Note: the PDK is modified. The flow below ran on IHP SG13G2 with a modified .lib file, in which the cells' delays, pin capacitances and power were randomly rescaled. The results are therefore not those of the original IHP SG13G2. The other PDK files (.lef, .gds, wire RC) are unchanged.

### config.mk
export PLATFORM = ihp-sg13g2
export DESIGN_NAME = alu_nibble_seq
export DESIGN_NICKNAME = d
export VERILOG_FILES = /design/src/rtl/alu_pkg.sv /design/src/rtl/alu_nib_flags.sv /design/src/rtl/alu_nibble_seq.sv
export SDC_FILE = /design/constraint.sdc
export NUM_CORES = 1
export LEC_CHECK = 0
export BUFFER_PORTS_ARGS = -buffer_cell sg13g2_buf_2
export CAP_MARGIN = 40
export CORE_MARGIN = 25
export CORE_UTILIZATION = 38
export CTS_CLUSTER_DIAMETER = 60
export DETAILED_ROUTE_END_ITERATION = 16
export LIB_FILES = /design/modified/sg13g2_stdcell_typ_1p20V_25C.lib
export PLACE_DENSITY_LB_ADDON = 0.15
export REMOVE_ABC_BUFFERS = 1
export SYNTH_ARGS = -nofsm -noshare
export SYNTH_HDL_FRONTEND = slang
export SYNTH_SLANG_ARGS = --single-unit
### constraint.sdc
create_clock -name clk -period 2.75 [get_ports clk]
set_clock_uncertainty 0.2 [all_clocks]
set_input_delay 0.275 -clock clk [delete_from_list [all_inputs] [get_ports clk]]
set_output_delay 0.275 -clock clk [all_outputs]
set_load 0.005 [all_outputs]
### src/rtl/alu_pkg.sv
// alu_pkg -- shared definitions for the nibble-serial ALU sequencer.
// Holds the operation encoding, the sequencer state encoding, the
// {R,S,V} control triples understood by the external 4-bit alu_core,
// and small decode helpers used by the sequencer.
package alu_pkg;

  // Operation encoding as presented on the op input.
  typedef enum logic [2:0] {
    OP_ADD = 3'b000,
    OP_ADC = 3'b001,
    OP_SUB = 3'b010,
    OP_SBC = 3'b011,
    OP_AND = 3'b100,
    OP_XOR = 3'b101,
    OP_OR  = 3'b110,
    OP_CP  = 3'b111
  } alu_op_e;

  // Sequencer states: one low-nibble pass, one high-nibble pass, one
  // completion cycle.
  typedef enum logic [1:0] {
    ST_IDLE = 2'd0,
    ST_LO   = 2'd1,
    ST_HI   = 2'd2,
    ST_DONE = 2'd3
  } seq_state_e;

  // Core control triples, packed as {R, S, V}.
  localparam logic [2:0] CTL_ARITH = 3'b000;
  localparam logic [2:0] CTL_XOR   = 3'b100;
  localparam logic [2:0] CTL_AND   = 3'b010;
  localparam logic [2:0] CTL_OR    = 3'b111;

  // Fixed carry-in the core expects for each logic function.
  localparam logic CIN_XOR = 1'b0;
  localparam logic CIN_AND = 1'b1;
  localparam logic CIN_OR  = 1'b0;

  // Subtract-class ops feed the core an inverted second operand.
  function automatic logic op_is_sub(alu_op_e op);
    return (op == OP_SUB) || (op == OP_SBC) || (op == OP_CP);
  endfunction

  // Logic-class ops do not use the carry chain.
  function automatic logic op_is_logic(alu_op_e op);
    return (op == OP_AND) || (op == OP_XOR) || (op == OP_OR);
  endfunction

  // Control triple for the core, identical in both passes.
  function automatic logic [2:0] op_ctl(alu_op_e op);
    logic [2:0] ctl;
    ctl = CTL_ARITH;
    case (op)
      OP_AND:  ctl = CTL_AND;
      OP_XOR:  ctl = CTL_XOR;
      OP_OR:   ctl = CTL_OR;
      default: ctl = CTL_ARITH;
    endcase
    return ctl;
  endfunction

  // Carry-in for the low-nibble pass.
  function automatic logic op_cin_lo(alu_op_e op, logic cf);
    logic cin;
    cin = 1'b0;
    case (op)
      OP_ADD:  cin = 1'b0;
      OP_ADC:  cin = cf;
      OP_SUB:  cin = 1'b1;
      OP_SBC:  cin = ~cf;
      OP_CP:   cin = 1'b1;
      OP_AND:  cin = CIN_AND;
      OP_XOR:  cin = CIN_XOR;
      OP_OR:   cin = CIN_OR;
      default: cin = 1'b0;
    endcase
    return cin;
  endfunction

  // Carry-in for the high-nibble pass: arithmetic chains the low carry,
  // logic functions keep their fixed control carry.
  function automatic logic op_cin_hi(alu_op_e op, logic lo_cy);
    logic cin;
    cin = lo_cy;
    case (op)
      OP_AND:  cin = CIN_AND;
      OP_XOR:  cin = CIN_XOR;
      OP_OR:   cin = CIN_OR;
      default: cin = lo_cy;
    endcase
    return cin;
  endfunction

endpackage

### src/rtl/alu_nib_flags.sv
// alu_nib_flags -- combinational flag derivation for the sequencer.
// Takes the assembled 8-bit value plus the low/high nibble carries and
// the high-nibble overflow from the core and forms cf/hf/vf/zf/sf.
// Build option ALU_SEQ_PARITY_EN: when defined, logic ops report even
// parity on vf (Z80 P/V); otherwise vf is 0 for logic ops and no parity
// tree is built.
module alu_nib_flags
  import alu_pkg::*;
(
  input  logic [2:0] op,
  input  logic [7:0] value,
  input  logic       lo_cy,
  input  logic       hi_cy,
  input  logic       hi_vf,
  output logic       cf,
  output logic       hf,
  output logic       vf,
  output logic       zf,
  output logic       sf
);

  alu_op_e op_e;
  logic    logic_vf;

  assign op_e = alu_op_e'(op);

`ifdef ALU_SEQ_PARITY_EN
  // Even parity of the result: 1 when the number of set bits is even.
  assign logic_vf = ~^value;
`else
  assign logic_vf = 1'b0;
`endif

  // Flag selection per op class; subtract-class carries are borrows,
  // so the core carries are inverted.
  always_comb begin
    cf = 1'b0;
    hf = 1'b0;
    vf = 1'b0;
    zf = (value == 8'h00);
    sf = value[7];
    case (op_e)
      OP_ADD, OP_ADC: begin
        cf = hi_cy;
        hf = lo_cy;
        vf = hi_vf;
      end
      OP_SUB, OP_SBC, OP_CP: begin
        cf = ~hi_cy;
        hf = ~lo_cy;
        vf = hi_vf;
      end
      OP_AND: begin
        cf = 1'b0;
        hf = 1'b1;
        vf = logic_vf;
      end
      OP_XOR, OP_OR: begin
        cf = 1'b0;
        hf = 1'b0;
        vf = logic_vf;
      end
      default: begin
        cf = 1'b0;
        hf = 1'b0;
        vf = 1'b0;
      end
    endcase
  end

endmodule

### src/rtl/alu_nibble_seq.sv
// alu_nibble_seq -- runs an 8-bit ALU operation as two passes through an
// external 4-bit alu_core (low nibble, then high nibble), then presents a
// registered result and flags with a one-cycle done pulse.
// Build option ALU_SEQ_PARITY_EN selects parity on vf for logic ops
// (see alu_nib_flags).
//
// Handshake: start is accepted only on a rising edge where the sequencer
// is IDLE (busy=0 and done=0) and nreset=1; operands are captured on that
// edge. busy is high for the two core passes, done pulses for exactly one
// cycle three cycles after acceptance, and result/flags hold until the
// next done. Asserting start at any other time has no effect.
module alu_nibble_seq
  import alu_pkg::*;
(
  input  logic       clk,
  input  logic       nreset,
  input  logic       start,
  input  logic [2:0] op,
  input  logic [7:0] a,
  input  logic [7:0] b,
  input  logic       cf_in,
  output logic       busy,
  output logic       done,
  output logic [7:0] result,
  output logic       cf,
  output logic       hf,
  output logic       vf,
  output logic       zf,
  output logic       sf,
  output logic [3:0] core_op1,
  output logic [3:0] core_op2,
  output logic       core_cy_in,
  output logic       core_R,
  output logic       core_S,
  output logic       core_V,
  input  logic [3:0] core_result,
  input  logic       core_cy_out,
  input  logic       core_vf_out,
  output logic [1:0] state_dbg
);

  seq_state_e state;
  seq_state_e state_next;
  logic       accept;

  alu_op_e    op_q;
  logic [7:0] a_q;
  logic [7:0] b_q;
  logic       cf_q;

  logic [3:0] lo_res_q;
  logic       lo_cy_q;

  logic [3:0] nib_a;
  logic [3:0] nib_b;
  logic [2:0] ctl;

  logic [7:0] value;
  logic       f_cf;
  logic       f_hf;
  logic       f_vf;
  logic       f_zf;
  logic       f_sf;

  assign accept    = (state == ST_IDLE) && start;
  assign state_dbg = state;
  assign busy      = (state == ST_LO) || (state == ST_HI);
  assign done      = (state == ST_DONE);

  // State register; reset from any state returns to IDLE (abort).
  always_ff @(posedge clk) begin
    if (!nreset) begin
      state <= ST_IDLE;
    end else begin
      state <= state_next;
    end
  end

  // Next-state: fixed four-cycle walk once started.
  always_comb begin
    state_next = state;
    case (state)
      ST_IDLE: if (start) state_next = ST_LO;
      ST_LO:   state_next = ST_HI;
      ST_HI:   state_next = ST_DONE;
      ST_DONE: state_next = ST_IDLE;
      default: state_next = ST_IDLE;
    endcase
  end

  // Operand capture on acceptance; held until the next acceptance.
  always_ff @(posedge clk) begin
    if (!nreset) begin
      op_q <= OP_ADD;
      a_q  <= 8'h00;
      b_q  <= 8'h00;
      cf_q <= 1'b0;
    end else if (accept) begin
      op_q <= alu_op_e'(op);
      a_q  <= a;
      b_q  <= b;
      cf_q <= cf_in;
    end
  end

  // Keep the low-nibble pass result and carry for the high pass.
  always_ff @(posedge clk) begin
    if (!nreset) begin
      lo_res_q <= 4'h0;
      lo_cy_q  <= 1'b0;
    end else if (state == ST_LO) begin
      lo_res_q <= core_result;
      lo_cy_q  <= core_cy_out;
    end
  end

  // Core drive: select the nibble for the current pass, invert the
  // second operand for subtract-class ops, and pick the carry-in.
  always_comb begin
    nib_a      = 4'h0;
    nib_b      = 4'h0;
    ctl        = op_ctl(op_q);
    core_op1   = 4'h0;
    core_op2   = 4'h0;
    core_cy_in = 1'b0;
    if (state == ST_LO) begin
      nib_a      = a_q[3:0];
      nib_b      = b_q[3:0];
      core_cy_in = op_cin_lo(op_q, cf_q);
    end else if (state == ST_HI) begin
      nib_a      = a_q[7:4];
      nib_b      = b_q[7:4];
      core_cy_in = op_cin_hi(op_q, lo_cy_q);
    end
    if (busy) begin
      core_op1 = nib_a;
      core_op2 = op_is_sub(op_q) ? ~nib_b : nib_b;
    end
  end

  assign core_R = ctl[2];
  assign core_S = ctl[1];
  assign core_V = ctl[0];

  // During HI the full 8-bit value is the live high nibble plus the
  // stored low nibble.
  assign value = {core_result, lo_res_q};

  alu_nib_flags u_flags (
    .op    (op_q),
    .value (value),
    .lo_cy (lo_cy_q),
    .hi_cy (core_cy_out),
    .hi_vf (core_vf_out),
    .cf    (f_cf),
    .hf    (f_hf),
    .vf    (f_vf),
    .zf    (f_zf),
    .sf    (f_sf)
  );

  // Result and flags load on the HI->DONE edge so they are valid in the
  // done cycle; CP updates flags only. An abort clears everything.
  always_ff @(posedge clk) begin
    if (!nreset) begin
      result <= 8'h00;
      cf     <= 1'b0;
      hf     <= 1'b0;
      vf     <= 1'b0;
      zf     <= 1'b0;
      sf     <= 1'b0;
    end else if (state == ST_HI) begin
      if (op_q != OP_CP) begin
        result <= value;
      end
      cf <= f_cf;
      hf <= f_hf;
      vf <= f_vf;
      zf <= f_zf;
      sf <= f_sf;
    end
  end

endmodule

### ihp-sg13g2_excerpts/config.mk
# Excerpt of ihp-sg13g2/config.mk
# A value set with ?= is a default, which the design's own settings replace.
export DONT_USE_CELLS += \
sg13g2_lgcp_1 \
sg13g2_sighold \
sg13g2_slgcp_1 \
sg13g2_dfrbp_2
export CORE_MARGIN ?= 17.5
export PLACE_DENSITY ?= 0.65
export MIN_ROUTING_LAYER    ?= Metal2
export MAX_ROUTING_LAYER    ?= Metal5
### ihp-sg13g2_excerpts/tech.lef
# Excerpt of ihp-sg13g2/lef/sg13g2_tech.lef
LAYER Metal1
  TYPE ROUTING ;
  DIRECTION HORIZONTAL ;
  PITCH 0.42 ;
  WIDTH 0.16 ;
END Metal1
LAYER Metal2
  TYPE ROUTING ;
  DIRECTION VERTICAL ;
  PITCH 0.48 ;
  WIDTH 0.20 ;
END Metal2
LAYER Metal3
  TYPE ROUTING ;
  DIRECTION HORIZONTAL ;
  PITCH 0.42 ;
  WIDTH 0.20 ;
END Metal3
LAYER Metal4
  TYPE ROUTING ;
  DIRECTION VERTICAL ;
  PITCH 0.48 ;
  WIDTH 0.20 ;
END Metal4
LAYER Metal5
  TYPE ROUTING ;
  DIRECTION HORIZONTAL ;
  PITCH 0.42 ;
  WIDTH 0.20 ;
END Metal5
# Excerpt of ihp-sg13g2/lef/sg13g2_stdcell.lef
SITE CoreSite
  CLASS CORE ;
  SIZE 0.48 BY 3.78 ;
END CoreSite
### ihp-sg13g2_excerpts/setRC.tcl
# Excerpt of ihp-sg13g2/setRC.tcl
# kohm/um and pF/um, for estimates until the routed wires are extracted.
set_layer_rc -layer Metal2 -resistance 2.53519E-03 -capacitance 1.69121E-04
set_layer_rc -layer Metal3 -resistance 1.54329E-03 -capacitance 1.82832E-04
set_layer_rc -layer Metal4 -resistance 6.31424E-04 -capacitance 1.66454E-04
set_layer_rc -layer Metal5 -resistance 6.84051E-04 -capacitance 8.57431E-05
set_wire_rc -signal -resistance 2.07259E-03 -capacitance 1.73072E-04
set_wire_rc -clock -resistance 2.48603E-03 -capacitance 1.44812E-04
### ihp-sg13g2_excerpts/modified/cells.lib
/* modified .lib (not the original values) */
/* Excerpt of the modified library that the flow read. Cells: for some kinds of gate, the type with
   the most total area after synthesis. It also covers part of the worst setup path after layout.
   Delay tables are given for some arcs of that path, cut to the rows and columns near its slews and
   loads. Where several tables fit an arc's edges, the slowest sets its delay; tables that set no
   delay on this path are left out. The other tables are samples, cut to their first index points.
   Other cells, attributes and tables are omitted. */
/* /design/modified/sg13g2_stdcell_typ_1p20V_25C.lib (modified) */
library (sg13g2_stdcell_typ_1p20V_25C) {
  delay_model : table_lookup;
  capacitive_load_unit (1,pf);
  leakage_power_unit : "1pW";
  time_unit : "1ns";
  voltage_unit : "1V";
  input_threshold_pct_fall : 50;
  input_threshold_pct_rise : 50;
  nom_voltage : 1.2;
  output_threshold_pct_fall : 50;
  output_threshold_pct_rise : 50;
  slew_lower_threshold_pct_fall : 20;
  slew_lower_threshold_pct_rise : 20;
  slew_upper_threshold_pct_fall : 80;
  slew_upper_threshold_pct_rise : 80;
  power_lut_template (POWER_7x7ds1) {
    variable_1 : input_transition_time;
    variable_2 : total_output_net_capacitance;
  }
  lu_table_template (TIMING_DELAY_7x7ds1) {
    variable_1 : input_net_transition;
    variable_2 : total_output_net_capacitance;
  }
  power_lut_template (passive_POWER_7x1ds1) {
    variable_1 : input_transition_time;
  }
  cell (sg13g2_a21oi_1) {
    area : 9.072;
    cell_leakage_power : 208.348;
    pin (Y) {
      direction : "output";
      function : "!((A1*A2)+B1)";
      max_capacitance : 0.3;
      timing () {
        related_pin : "A1";
        timing_sense : negative_unate;
        timing_type : combinational;
        cell_rise (TIMING_DELAY_7x7ds1) {
          index_1 ("0.0186, 0.0966, 0.174");
          index_2 ("0.001, 0.0234");
          values ( \
            "0.03659, 0.139388", \
            "0.0566653, 0.164706", \
            "0.0676545, 0.185993" \
          );
        }
      }
    }
    pin (A1) {
      direction : "input";
      capacitance : 0.00349615;
      rise_capacitance : 0.00346367;
      fall_capacitance : 0.00352863;
    }
    pin (A2) {
      direction : "input";
      capacitance : 0.00353741;
      rise_capacitance : 0.00359115;
      fall_capacitance : 0.00348367;
    }
    pin (B1) {
      direction : "input";
      capacitance : 0.00333882;
      rise_capacitance : 0.00342061;
      fall_capacitance : 0.00325704;
    }
  }
  cell (sg13g2_and2_1) {
    area : 9.072;
    cell_leakage_power : 185.774;
    pin (X) {
      direction : "output";
      function : "(A*B)";
      max_capacitance : 0.3;
      timing () {
        related_pin : "A";
        timing_sense : positive_unate;
        timing_type : combinational;
        cell_rise (TIMING_DELAY_7x7ds1) {
          index_1 ("0.0186, 0.0966");
          index_2 ("0.001, 0.0234, 0.039");
          values ( \
            "0.0735902, 0.149941, 0.198451", \
            "0.109321, 0.186752, 0.235178" \
          );
        }
      }
    }
    pin (A) {
      direction : "input";
      capacitance : 0.00264426;
      rise_capacitance : 0.00264614;
      fall_capacitance : 0.00264237;
    }
    pin (B) {
      direction : "input";
      capacitance : 0.00263756;
      rise_capacitance : 0.00269308;
      fall_capacitance : 0.00258205;
    }
  }
  cell (sg13g2_buf_1) {
    area : 7.2576;
    pin (X) {
      direction : "output";
      function : "A";
      max_capacitance : 0.3;
      timing () {
        related_pin : "A";
        timing_sense : positive_unate;
        timing_type : combinational;
        cell_rise (TIMING_DELAY_7x7ds1) {
          index_1 ("0.0966, 0.174, 0.3294");
          index_2 ("0.0234, 0.039");
          values ( \
            "0.165643, 0.214091", \
            "0.189565, 0.237921", \
            "0.225001, 0.273266" \
          );
        }
      }
    }
    pin (A) {
      direction : "input";
      capacitance : 0.00187861;
      rise_capacitance : 0.00190297;
      fall_capacitance : 0.00185426;
    }
  }
  cell (sg13g2_buf_2) {
    area : 9.072;
    cell_leakage_power : 419.369;
    pin (X) {
      direction : "output";
      function : "A";
      max_capacitance : 0.6;
    }
    pin (A) {
      direction : "input";
      capacitance : 0.00217399;
      rise_capacitance : 0.00221029;
      fall_capacitance : 0.00213768;
    }
  }
  cell (sg13g2_dfrbpq_1) {
    area : 48.9888;
    cell_leakage_power : 1082.29;
    pin (Q) {
      direction : "output";
      function : "IQ";
      max_capacitance : 0.3;
      timing () {
        related_pin : "CLK";
        timing_sense : non_unate;
        timing_type : rising_edge;
        cell_rise (TIMING_DELAY_7x7ds1) {
          index_1 ("0.0186, 0.0966, 0.174");
          index_2 ("0.0234, 0.039");
          values ( \
            "0.186107, 0.222492", \
            "0.21815, 0.254633", \
            "0.23961, 0.276084" \
          );
        }
      }
    }
    pin (CLK) {
      direction : "input";
      capacitance : 0.00290816;
      rise_capacitance : 0.00311782;
      fall_capacitance : 0.00266357;
      internal_power () {
        rise_power (passive_POWER_7x1ds1) {
          index_1 ("0.0186, 0.0966");
          values ( \
            "0.0133666, 0.0128992" \
          );
        }
      }
    }
    pin (D) {
      direction : "input";
      capacitance : 0.0014906;
      rise_capacitance : 0.00148001;
      fall_capacitance : 0.00150121;
    }
    pin (RESET_B) {
      direction : "input";
      capacitance : 0.00534099;
      rise_capacitance : 0.00535142;
      fall_capacitance : 0.0053323;
    }
    ff (IQ,IQN) {
      clear : "RESET_B'";
      clocked_on : "CLK";
      next_state : "D";
    }
  }
  cell (sg13g2_inv_1) {
    area : 5.4432;
    cell_leakage_power : 110.886;
    pin (Y) {
      direction : "output";
      function : "!(A)";
      max_capacitance : 0.3;
      timing () {
        related_pin : "A";
        timing_sense : negative_unate;
        timing_type : combinational;
        cell_rise (TIMING_DELAY_7x7ds1) {
          index_1 ("0.0186, 0.0966, 0.174");
          index_2 ("0.001, 0.0234, 0.039");
          values ( \
            "0.0176856, 0.0730113, 0.110198", \
            "0.0342567, 0.109546, 0.148214", \
            "0.042535, 0.138486, 0.181664" \
          );
        }
      }
    }
    pin (A) {
      direction : "input";
      capacitance : 0.00235131;
      rise_capacitance : 0.00239374;
      fall_capacitance : 0.00230888;
    }
  }
  cell (sg13g2_mux2_1) {
    area : 18.144;
    cell_leakage_power : 406.459;
    pin (X) {
      direction : "output";
      function : "(!S*A0)+(S*A1)";
      max_capacitance : 0.3;
      timing () {
        related_pin : "A0";
        timing_sense : positive_unate;
        timing_type : combinational;
        cell_rise (TIMING_DELAY_7x7ds1) {
          index_1 ("0.0186, 0.0966");
          index_2 ("0.001, 0.0234");
          values ( \
            "0.0505456, 0.0957274", \
            "0.0732667, 0.118661" \
          );
        }
      }
      internal_power () {
        related_pin : "S";
        rise_power (POWER_7x7ds1) {
          index_1 ("0.0186, 0.0966, 0.174");
          index_2 ("0.001, 0.0234");
          values ( \
            "0.0106198, 0.0110651", \
            "0.010513, 0.0109357", \
            "0.0104764, 0.0108163" \
          );
        }
      }
    }
    pin (A0) {
      direction : "input";
      capacitance : 0.00255811;
      rise_capacitance : 0.00259717;
      fall_capacitance : 0.00251903;
    }
    pin (A1) {
      direction : "input";
      capacitance : 0.00265384;
      rise_capacitance : 0.00269275;
      fall_capacitance : 0.00261493;
    }
    pin (S) {
      direction : "input";
      capacitance : 0.00464629;
      rise_capacitance : 0.00468886;
      fall_capacitance : 0.00460371;
    }
  }
  cell (sg13g2_nand2_1) {
    area : 7.2576;
    cell_leakage_power : 142.992;
    pin (Y) {
      direction : "output";
      function : "!(A*B)";
      max_capacitance : 0.3;
      internal_power () {
        related_pin : "B";
        rise_power (POWER_7x7ds1) {
          index_1 ("0.0186, 0.0966, 0.174");
          index_2 ("0.001, 0.0234, 0.039");
          values ( \
            "0.00270459, 0.00290915, 0.00287493", \
            "0.00249308, 0.00272041, 0.00272762", \
            "0.00265438, 0.00263491, 0.00268636" \
          );
        }
      }
    }
    pin (A) {
      direction : "input";
      capacitance : 0.0031168;
      rise_capacitance : 0.00316185;
      fall_capacitance : 0.00307176;
    }
    pin (B) {
      direction : "input";
      capacitance : 0.00321637;
      rise_capacitance : 0.00334371;
      fall_capacitance : 0.00308902;
    }
  }
  cell (sg13g2_nand3_1) {
    area : 9.072;
    pin (Y) {
      direction : "output";
      function : "!(A*B*C)";
      max_capacitance : 0.3;
      timing () {
        related_pin : "A";
        timing_sense : negative_unate;
        timing_type : combinational;
        cell_fall (TIMING_DELAY_7x7ds1) {
          index_1 ("0.174, 0.3294, 0.6408");
          index_2 ("0.001, 0.0234");
          values ( \
            "0.0556616, 0.164014", \
            "0.0702949, 0.202285", \
            "0.0915512, 0.261098" \
          );
        }
      }
    }
    pin (A) {
      direction : "input";
      capacitance : 0.00311015;
      rise_capacitance : 0.003149;
      fall_capacitance : 0.0030713;
    }
    pin (B) {
      direction : "input";
      capacitance : 0.00325025;
      rise_capacitance : 0.0033641;
      fall_capacitance : 0.0031364;
    }
    pin (C) {
      direction : "input";
      capacitance : 0.0032175;
      rise_capacitance : 0.00334827;
      fall_capacitance : 0.00308674;
    }
  }
  cell (sg13g2_nor2_1) {
    area : 7.2576;
    cell_leakage_power : 150.921;
    pin (Y) {
      direction : "output";
      function : "!(A+B)";
      max_capacitance : 0.3;
    }
    pin (A) {
      direction : "input";
      capacitance : 0.00270621;
      rise_capacitance : 0.00268084;
      fall_capacitance : 0.00273157;
    }
    pin (B) {
      direction : "input";
      capacitance : 0.00259796;
      rise_capacitance : 0.00266357;
      fall_capacitance : 0.00253235;
    }
  }
  cell (sg13g2_nor2b_2) {
    area : 12.7008;
    pin (Y) {
      direction : "output";
      function : "!(A+!B_N)";
      max_capacitance : 0.6;
      timing () {
        related_pin : "B_N";
        timing_sense : positive_unate;
        timing_type : combinational;
        cell_rise (TIMING_DELAY_7x7ds1) {
          index_1 ("0.0186, 0.0966, 0.174");
          index_2 ("0.0468, 0.078");
          values ( \
            "0.205423, 0.291629", \
            "0.242042, 0.328522", \
            "0.267039, 0.353485" \
          );
        }
      }
    }
    pin (A) {
      direction : "input";
      capacitance : 0.00504777;
      rise_capacitance : 0.0051869;
      fall_capacitance : 0.00490864;
    }
    pin (B_N) {
      direction : "input";
      capacitance : 0.00238562;
      rise_capacitance : 0.00242527;
      fall_capacitance : 0.00234597;
    }
  }
  cell (sg13g2_o21ai_1) {
    area : 9.072;
    cell_leakage_power : 360.924;
    pin (Y) {
      direction : "output";
      function : "!((A1+A2)*B1)";
      max_capacitance : 0.3;
      timing () {
        related_pin : "B1";
        timing_sense : negative_unate;
        timing_type : combinational;
        when : "(!A1 * A2)";
        cell_rise (TIMING_DELAY_7x7ds1) {
          index_1 ("0.0186, 0.0966");
          index_2 ("0.001, 0.0234");
          values ( \
            "0.0178237, 0.0706268", \
            "0.0339946, 0.100134" \
          );
        }
      }
    }
    pin (A1) {
      direction : "input";
      capacitance : 0.0032704;
      rise_capacitance : 0.00336025;
      fall_capacitance : 0.00318055;
    }
    pin (A2) {
      direction : "input";
      capacitance : 0.00324038;
      rise_capacitance : 0.00342171;
      fall_capacitance : 0.00305905;
    }
    pin (B1) {
      direction : "input";
      capacitance : 0.00311334;
      rise_capacitance : 0.00320063;
      fall_capacitance : 0.00302605;
    }
  }
  cell (sg13g2_tiehi) {
    area : 7.2576;
    cell_leakage_power : 111.487;
    pin (L_HI) {
      direction : "output";
      function : "1";
    }
  }
  cell (sg13g2_xor2_1) {
    area : 14.5152;
    cell_leakage_power : 382.571;
    pin (X) {
      direction : "output";
      function : "(A^B)";
      max_capacitance : 0.3;
      timing () {
        related_pin : "A";
        timing_sense : non_unate;
        timing_type : combinational;
        cell_rise (TIMING_DELAY_7x7ds1) {
          index_1 ("0.0186, 0.0966");
          index_2 ("0.001, 0.0234, 0.039");
          values ( \
            "0.0528536, 0.1716, 0.25293", \
            "0.0786056, 0.20139, 0.282984" \
          );
        }
      }
    }
    pin (A) {
      direction : "input";
      capacitance : 0.00660706;
      rise_capacitance : 0.0066857;
      fall_capacitance : 0.00652841;
    }
    pin (B) {
      direction : "input";
      capacitance : 0.00590595;
      rise_capacitance : 0.00599929;
      fall_capacitance : 0.00581262;
    }
  }
}
Results with the modified .lib:
* Word level (Yosys, flattened, before mapping) *
Cells that the tools add are included.
W data, S select, Z words.

storage, ports and cells
  register bits = 40
  input bits = 29
  word-level logic and storage cells = 61
  output and inout bits = 29

operators by class
  bitwise logic cells = 4
  reductions and logical operators = 15
  equality and inequality tests = 12
  muxes and demuxes = 17

operators by type and width
  kind                  count
  $mux W4               7
  $eq A3 B3 Y1 const B  4
  $reduce_or A3 Y1      4
  $pmux W3 S3           1
  $logic_not A8 Y1      1
  $pmux W1 S4           2
  $pmux W2 S4           1
  $eq A3 B2 Y1 const B  2
  $reduce_or A5 Y1      1
  $eq A2 B2 Y1 const B  2
  $not A4 Y4            1
  $pmux W1 S2           2
  $reduce_or A2 Y1      2
  $eq A3 B1 Y1 const B  1
  $logic_not A3 Y1      1
  $logic_or A1 B1 Y1    3
  $ne A3 B3 Y1 const B  1
  $not A1 Y1            3
  $pmux W1 S3           1
  $eq A2 B1 Y1 const B  1
  $logic_not A2 Y1      1
  $mux W1               2
  $mux W2               1
  $ne A2 B2 Y1 const B  1
  other kinds (2)       2

* Logic depth before layout (Yosys ltp) *
  word-level depth = 6
  mapped depth = 6
  mapped depth without buffers = 4

* Hierarchy *
Synthesis repeated with hierarchy kept, for this count alone.

second synthesis, totals
  cell total of the unflattened synthesis = 219
  area, all modules = 3808.3 sq um

modules (own cells, without submodules)
  module          cells each  area an instance (sq um)  times used  seq. area each (sq um)
  alu_nibble_seq  204         3646.8                    1           1959.6
  alu_nib_flags   15          161.5                     1           0.0

* Least setup slack after synthesis *
OpenSTA, ideal clock, no wires.

  kind = flip-flop to output port
  start point = register op_q[2]
  end point = output core_op2[2]
  slack = 1.636 ns
  path buffers = 2
  data required time = 2.275 ns
  cell stages (with the launch flop) = 7
  data arrival time = 0.639 ns
  cell sequence = dfrbpq_1 > buf_2 > nand2b_1 > buf_1 > a21o_1 > nand3_1 > o21ai_1

on the way
  cells in the longest elaborated chain, start to end = 5
  elaborated cells on any way between the ends = 7
  those cells by class = eq/ne (3); mux (2); reduce/logical (2)

ends and longest elaborated chain
  what                      line                   text
  start: declaration        alu_nibble_seq.sv:46   alu_op_e op_q;
  start signal: assignment  alu_nibble_seq.sv:99   op_q <= alu_op_e'(op);
  $eq A3 B2 Y1              alu_pkg.sv:41          return (op == OP_SUB) || (op == OP_SBC) || (op == OP_CP);
  $logic_or A1 B1 Y1        alu_pkg.sv:41
  $logic_or A1 B1 Y1 (*)    alu_pkg.sv:41
  $mux W4 (*)               alu_nibble_seq.sv:137  core_op2 = op_is_sub(op_q) ? ~nib_b : nib_b;
  $mux W4 (*)               alu_nibble_seq.sv:135  if (busy) begin
  end: declaration          alu_nibble_seq.sv:31   output logic [3:0] core_op2,

Mark *: on every way between the ends. The rest lies on a longest branch, timed or not.

* Worst setup path after layout *
  start point = register state[1], in the netlist state_dbg[1]
  end point = output core_op2[2]

on the way
  cells in the longest elaborated chain, start to end = 6
  elaborated cells on any way between the ends = 8
  those cells by class = eq/ne (2); mux (4); bitwise (1); reduce/logical (1)

ends and longest elaborated chain
  what                      line                                         text
  start: declaration        alu_nibble_seq.sv:42                         seq_state_e state;
  start signal: assignment  alu_nibble_seq.sv:75                         state <= state_next;
  $eq A2 B2 Y1              alu_nibble_seq.sv:67, alu_nibble_seq.sv:130
  $mux W4                   alu_nibble_seq.sv:130                        end else if (state == ST_HI) begin
  $mux W4                   alu_nibble_seq.sv:126                        if (state == ST_LO) begin
  $not A4 Y4                alu_nibble_seq.sv:137
  $mux W4                   alu_nibble_seq.sv:137
  $mux W4 (*)               alu_nibble_seq.sv:135

Marks and branches as above.

* Use of the excerpt's cells after synthesis *
instances and area
  library cell                   count  area of all instances (sq um)
  dfrbpq_1                       40     1959.6
  mux2_1                         16     290.3
  nand2_1                        31     225.0
  a21oi_1                        24     217.7
  and2_1                         18     163.3
  nand3_1                        11     99.8
  o21ai_1                        9      81.6
  xor2_1                         5      72.6
  buf_2                          7      63.5
  buf_1                          8      58.1
  inv_1                          10     54.4
  nor2_1                         5      36.3
  nor2b_2                        1      12.7
  tiehi                          1      7.3
  types not in the excerpt (11)  34     377.2
  all cells                      220    3719.3

* Worst setup path after layout, arc by arc *
With extracted wires. A load is pins plus wire; the timer also models wire resistance, so a delay can differ from the table's value at that load.

launch
  kind = flip-flop to output port
  launch clock arrival = 0.2430 ns

arc by arc
  library cell  pins      edges         input wire delay (ns)  input slew (ns)  output load (pF)  arc delay (ns)
  dfrbpq_1      CLK -> Q  rise -> rise  0.0000                 0.0474           0.0328            0.2195
  nor2b_2       B_N -> Y  rise -> rise  0.0005                 0.1164           0.0512            0.2601
  buf_1         A -> X    rise -> rise  0.0009                 0.2139           0.0381            0.2438
  nand3_1       A -> Y    rise -> fall  0.0004                 0.1789           0.0046            0.0738
  o21ai_1       B1 -> Y   fall -> rise  0.0000                 0.0564           0.0079            0.0440
  buf_2         A -> X    rise -> rise  0.0001                 0.0780           0.0087            0.1072

end of the path
  data arrival time = 1.1934 ns
  data required time = 2.2750 ns
  slack = 1.0816 ns

Results with the modified .lib:
==> metrics.md <==
| Metric | Value |
|---|---|
| Hold buffers post-CTS | 17 |
| Final min period | 1.67 ns |
| First-pass GRT wire length | 11700 µm |
| Post-layout util | approximately 52% |
| Commonest non-fill, non-tap cell in the layout | buf_2 |
| Syn Area/Cell | 16.9 µm² |
| Die ar. | 22200 µm² |
| I/O Buffers | 57 |
| First-pass DRT Iterations | 4 |
| Post-CTS Setup Inserts | 0 |
| FF/Latch Area | 1960 µm² |
| Most used flip-flop cell after synthesis | dfrbpq_1 |
| Antenna violations before repair | 0 |
| Worst min path class | in -> reg |
| CTS clk-pin slew, worst paths | approximately 0.05 ns |
| Htree depth | 3 |
| Status | finished clean |
| Routability cong. | 0.495 |
| Setup Crit Path Kind | reg -> out |
| Largest net degree at the start of global routing | 9 |
| RSZ-0062 raised after global routing | no |
| Critical path startpoint category | flip-flop |
| DR vias | approximately 1700 |
| Worst-Skew Late Latency | 0.25 ns |
| CP max-delay cell | nor2b_2 |
| Setup TNS | 0 ns |
| Leakage | 0.577 µW |
| CTS tree | built |
| Maximum vdd drop | 0.00354 V |
| Seq/Total Area, Yosys | 52.7% |
| # rows | 25 |
| Antenna fix cells | 0 |
| Data required, critical path | 2.28 ns |
| Chip height | 149 µm |
| Via-per-instance ratio | 4.96 |
| Fin. max-slew vios | 0 |
| Synth warnings | 1 |
| Drt drc | 0 |
| Final period utilization | 60.7% |
| Root buffer cell | buf_4 |
| Cells on worst reg2reg path | 5 |
| Crit path capture type | output pin |
| CTS max path bufs | 2 |
| Pwr Density | 298 nW/µm² |
| Initial Utilization | 40.0% |
| CTS Buf Count | 9 |
| Commonest cells after routing, fill and taps aside | buf_2, dfrbpq_1, tiehi, nand2_1, a21oi_1 |
| Post-Synthesis Cells | 220 |
| Core footprint | between 9000 and 10000 µm² |
| Max-Cap Viols | 0 |
| HPWL Detailed | 5890 µm |
| Mapped Area | 3720 µm² |
| Critical path peak fanout | 8 |
| Final nets | 371 |
| Max-fanout violation count | 0 |
| First DRT Iteration DRCs | 89 |
| Top Ports | 58 |
| Least-Margin Pin Slew | 0.369 ns |
| Max Fclk | 599 MHz |
| Overflow after GRT | 0 |
| Largest stage delay on the critical path | between 0.2 and 0.3 ns |
| Cell count of the worst hold path | 3 |
| Clk sinks | 40 |
| Die Width | between 100 and 150 µm |
| Wire length per cell | 22.4 µm |
| Vias in the first global route | roughly 1800 |
| Hold Vio Cnt, Final | 0 |
| Share of layout cells above drive strength 1 | about 20% |
| Crit path DAT | 1.19 ns |
| Gr usage total | 4.91% |
| Synth Register Bits | 40 |
| Post-CTS resize count | 0 |
| Distinct cells, synth | 25 |
| Relative slew slack | around 85% |
| Tap Count | 0 |
| Final WL | 7610 µm |
| CP cell instances | nor2b_2 > buf_1 > nand3_1 > o21ai_1 > buf_2 |
| Setup violators final | 0 |
| Area of the multi-input gates | 1540 µm² |
| Synthesis-to-layout area growth | 31.1% |
| ANT nets after route | 0 |
| Fill count | 561 |
==> metal layers <==
metal / GRT usage, % / vias up / wire length [µm]
Metal4: 0.251 / 0 / 123
Metal1: - / 957 / -
Metal2: 12.4 / 714 / 4160
Metal3: 7.57 / 14 / 3320
Metal5: 0 / - / 0
==> path summary, 6_finish.rpt <==
check / from / endpoint / slack [ns]
setup / recovery: state_dbg[1] / core_op2[2] / 1.08
hold / removal: start / state_dbg[0] / 0.009
setup reg to reg: state_dbg[1] / result[6] / 1.29
hold reg to reg: cf / cf / 0.04
==> area by class of cell <==
class                           instances  share of cell area (%)
Clock buffer                            9                    2.68
Inverter                               10                    1.12
Multi-Input combinational cell        152                    31.5
Sequential cell                        40                    40.2
Tie cell                               40                    5.95
Timing Repair Buffer                   89                    18.5
==> registers in the layout, indices dropped and copies added (netlist names), 2 cells and up <==
| signal | cells |
|---|---|
| a_q | 8 |
| b_q | 8 |
| lo_res_q | 4 |
| op_q | 3 |
| result | 8 |
| state_dbg | 2 |
==> stage by stage <==
stage | area (µm²) | power [µW] | std cells | hold slack [ns] | worst slack, ns
floorplan | 3840 | 1120 | 242 | 0.0198 | 1.41
global placement | 4470 | 1180 | 314 | 0.0262 | 1.21
detailed placement | 4470 | 1180 | 314 | 0.0306 | 1.16
CTS | 4880 | 1470 | 340 | 0.000455 | 1.07
global route | 4880 | 1510 | 340 | 0.000570 | 0.962
finish | 4880 | 1450 | 340 | 0.00874 | 1.08
==> report_power, final <==
part           internal (µW)  total, µW  switching [µW]
Combinational           96.8        168            70.7
Sequential               998       1010            15.1
Clock                    140        271             130
Total                   1240       1450             216
==> cell families (layout without fill, tap and decap cells) <==
kind of cell | Yosys count | after routing | share of synthesized area [%]
multiplexers | 16 | 16 | 7.81
flip-flops | 40 | 40 | 52.7
AO/OA/AOI/OAI | 42 | 42 | 10.9
other | 1 | 40 | 0.195
AND/OR/NAND/NOR | 87 | 87 | 20.0
buffers and inverters | 27 | 108 | 5.76
XOR/XNOR | 7 | 7 | 2.73
==> worst max-delay path, delay by kind of cell, from the launching register on <==
family	cells	cell delay (ns)
and+or+nand+nor	2	0.33
buffers and inverters	2	0.35
DFF	1	0.22
AOI/OAI and AO/OA	1	0.04
==> Yosys cell counts, types with 7 or more instances <==
library cell	number	area, µm²
a21oi_1	24	218
and2_1	18	163
buf_1	8	58.1
buf_2	7	63.5
dfrbpq_1	40	1960
inv_1	10	54.4
mux2_1	16	290
nand2_1	31	225
nand2b_1	15	136
nand3_1	11	99.8
o21ai_1	9	81.6
Note: power is estimated with default switching activity, not from simulation.
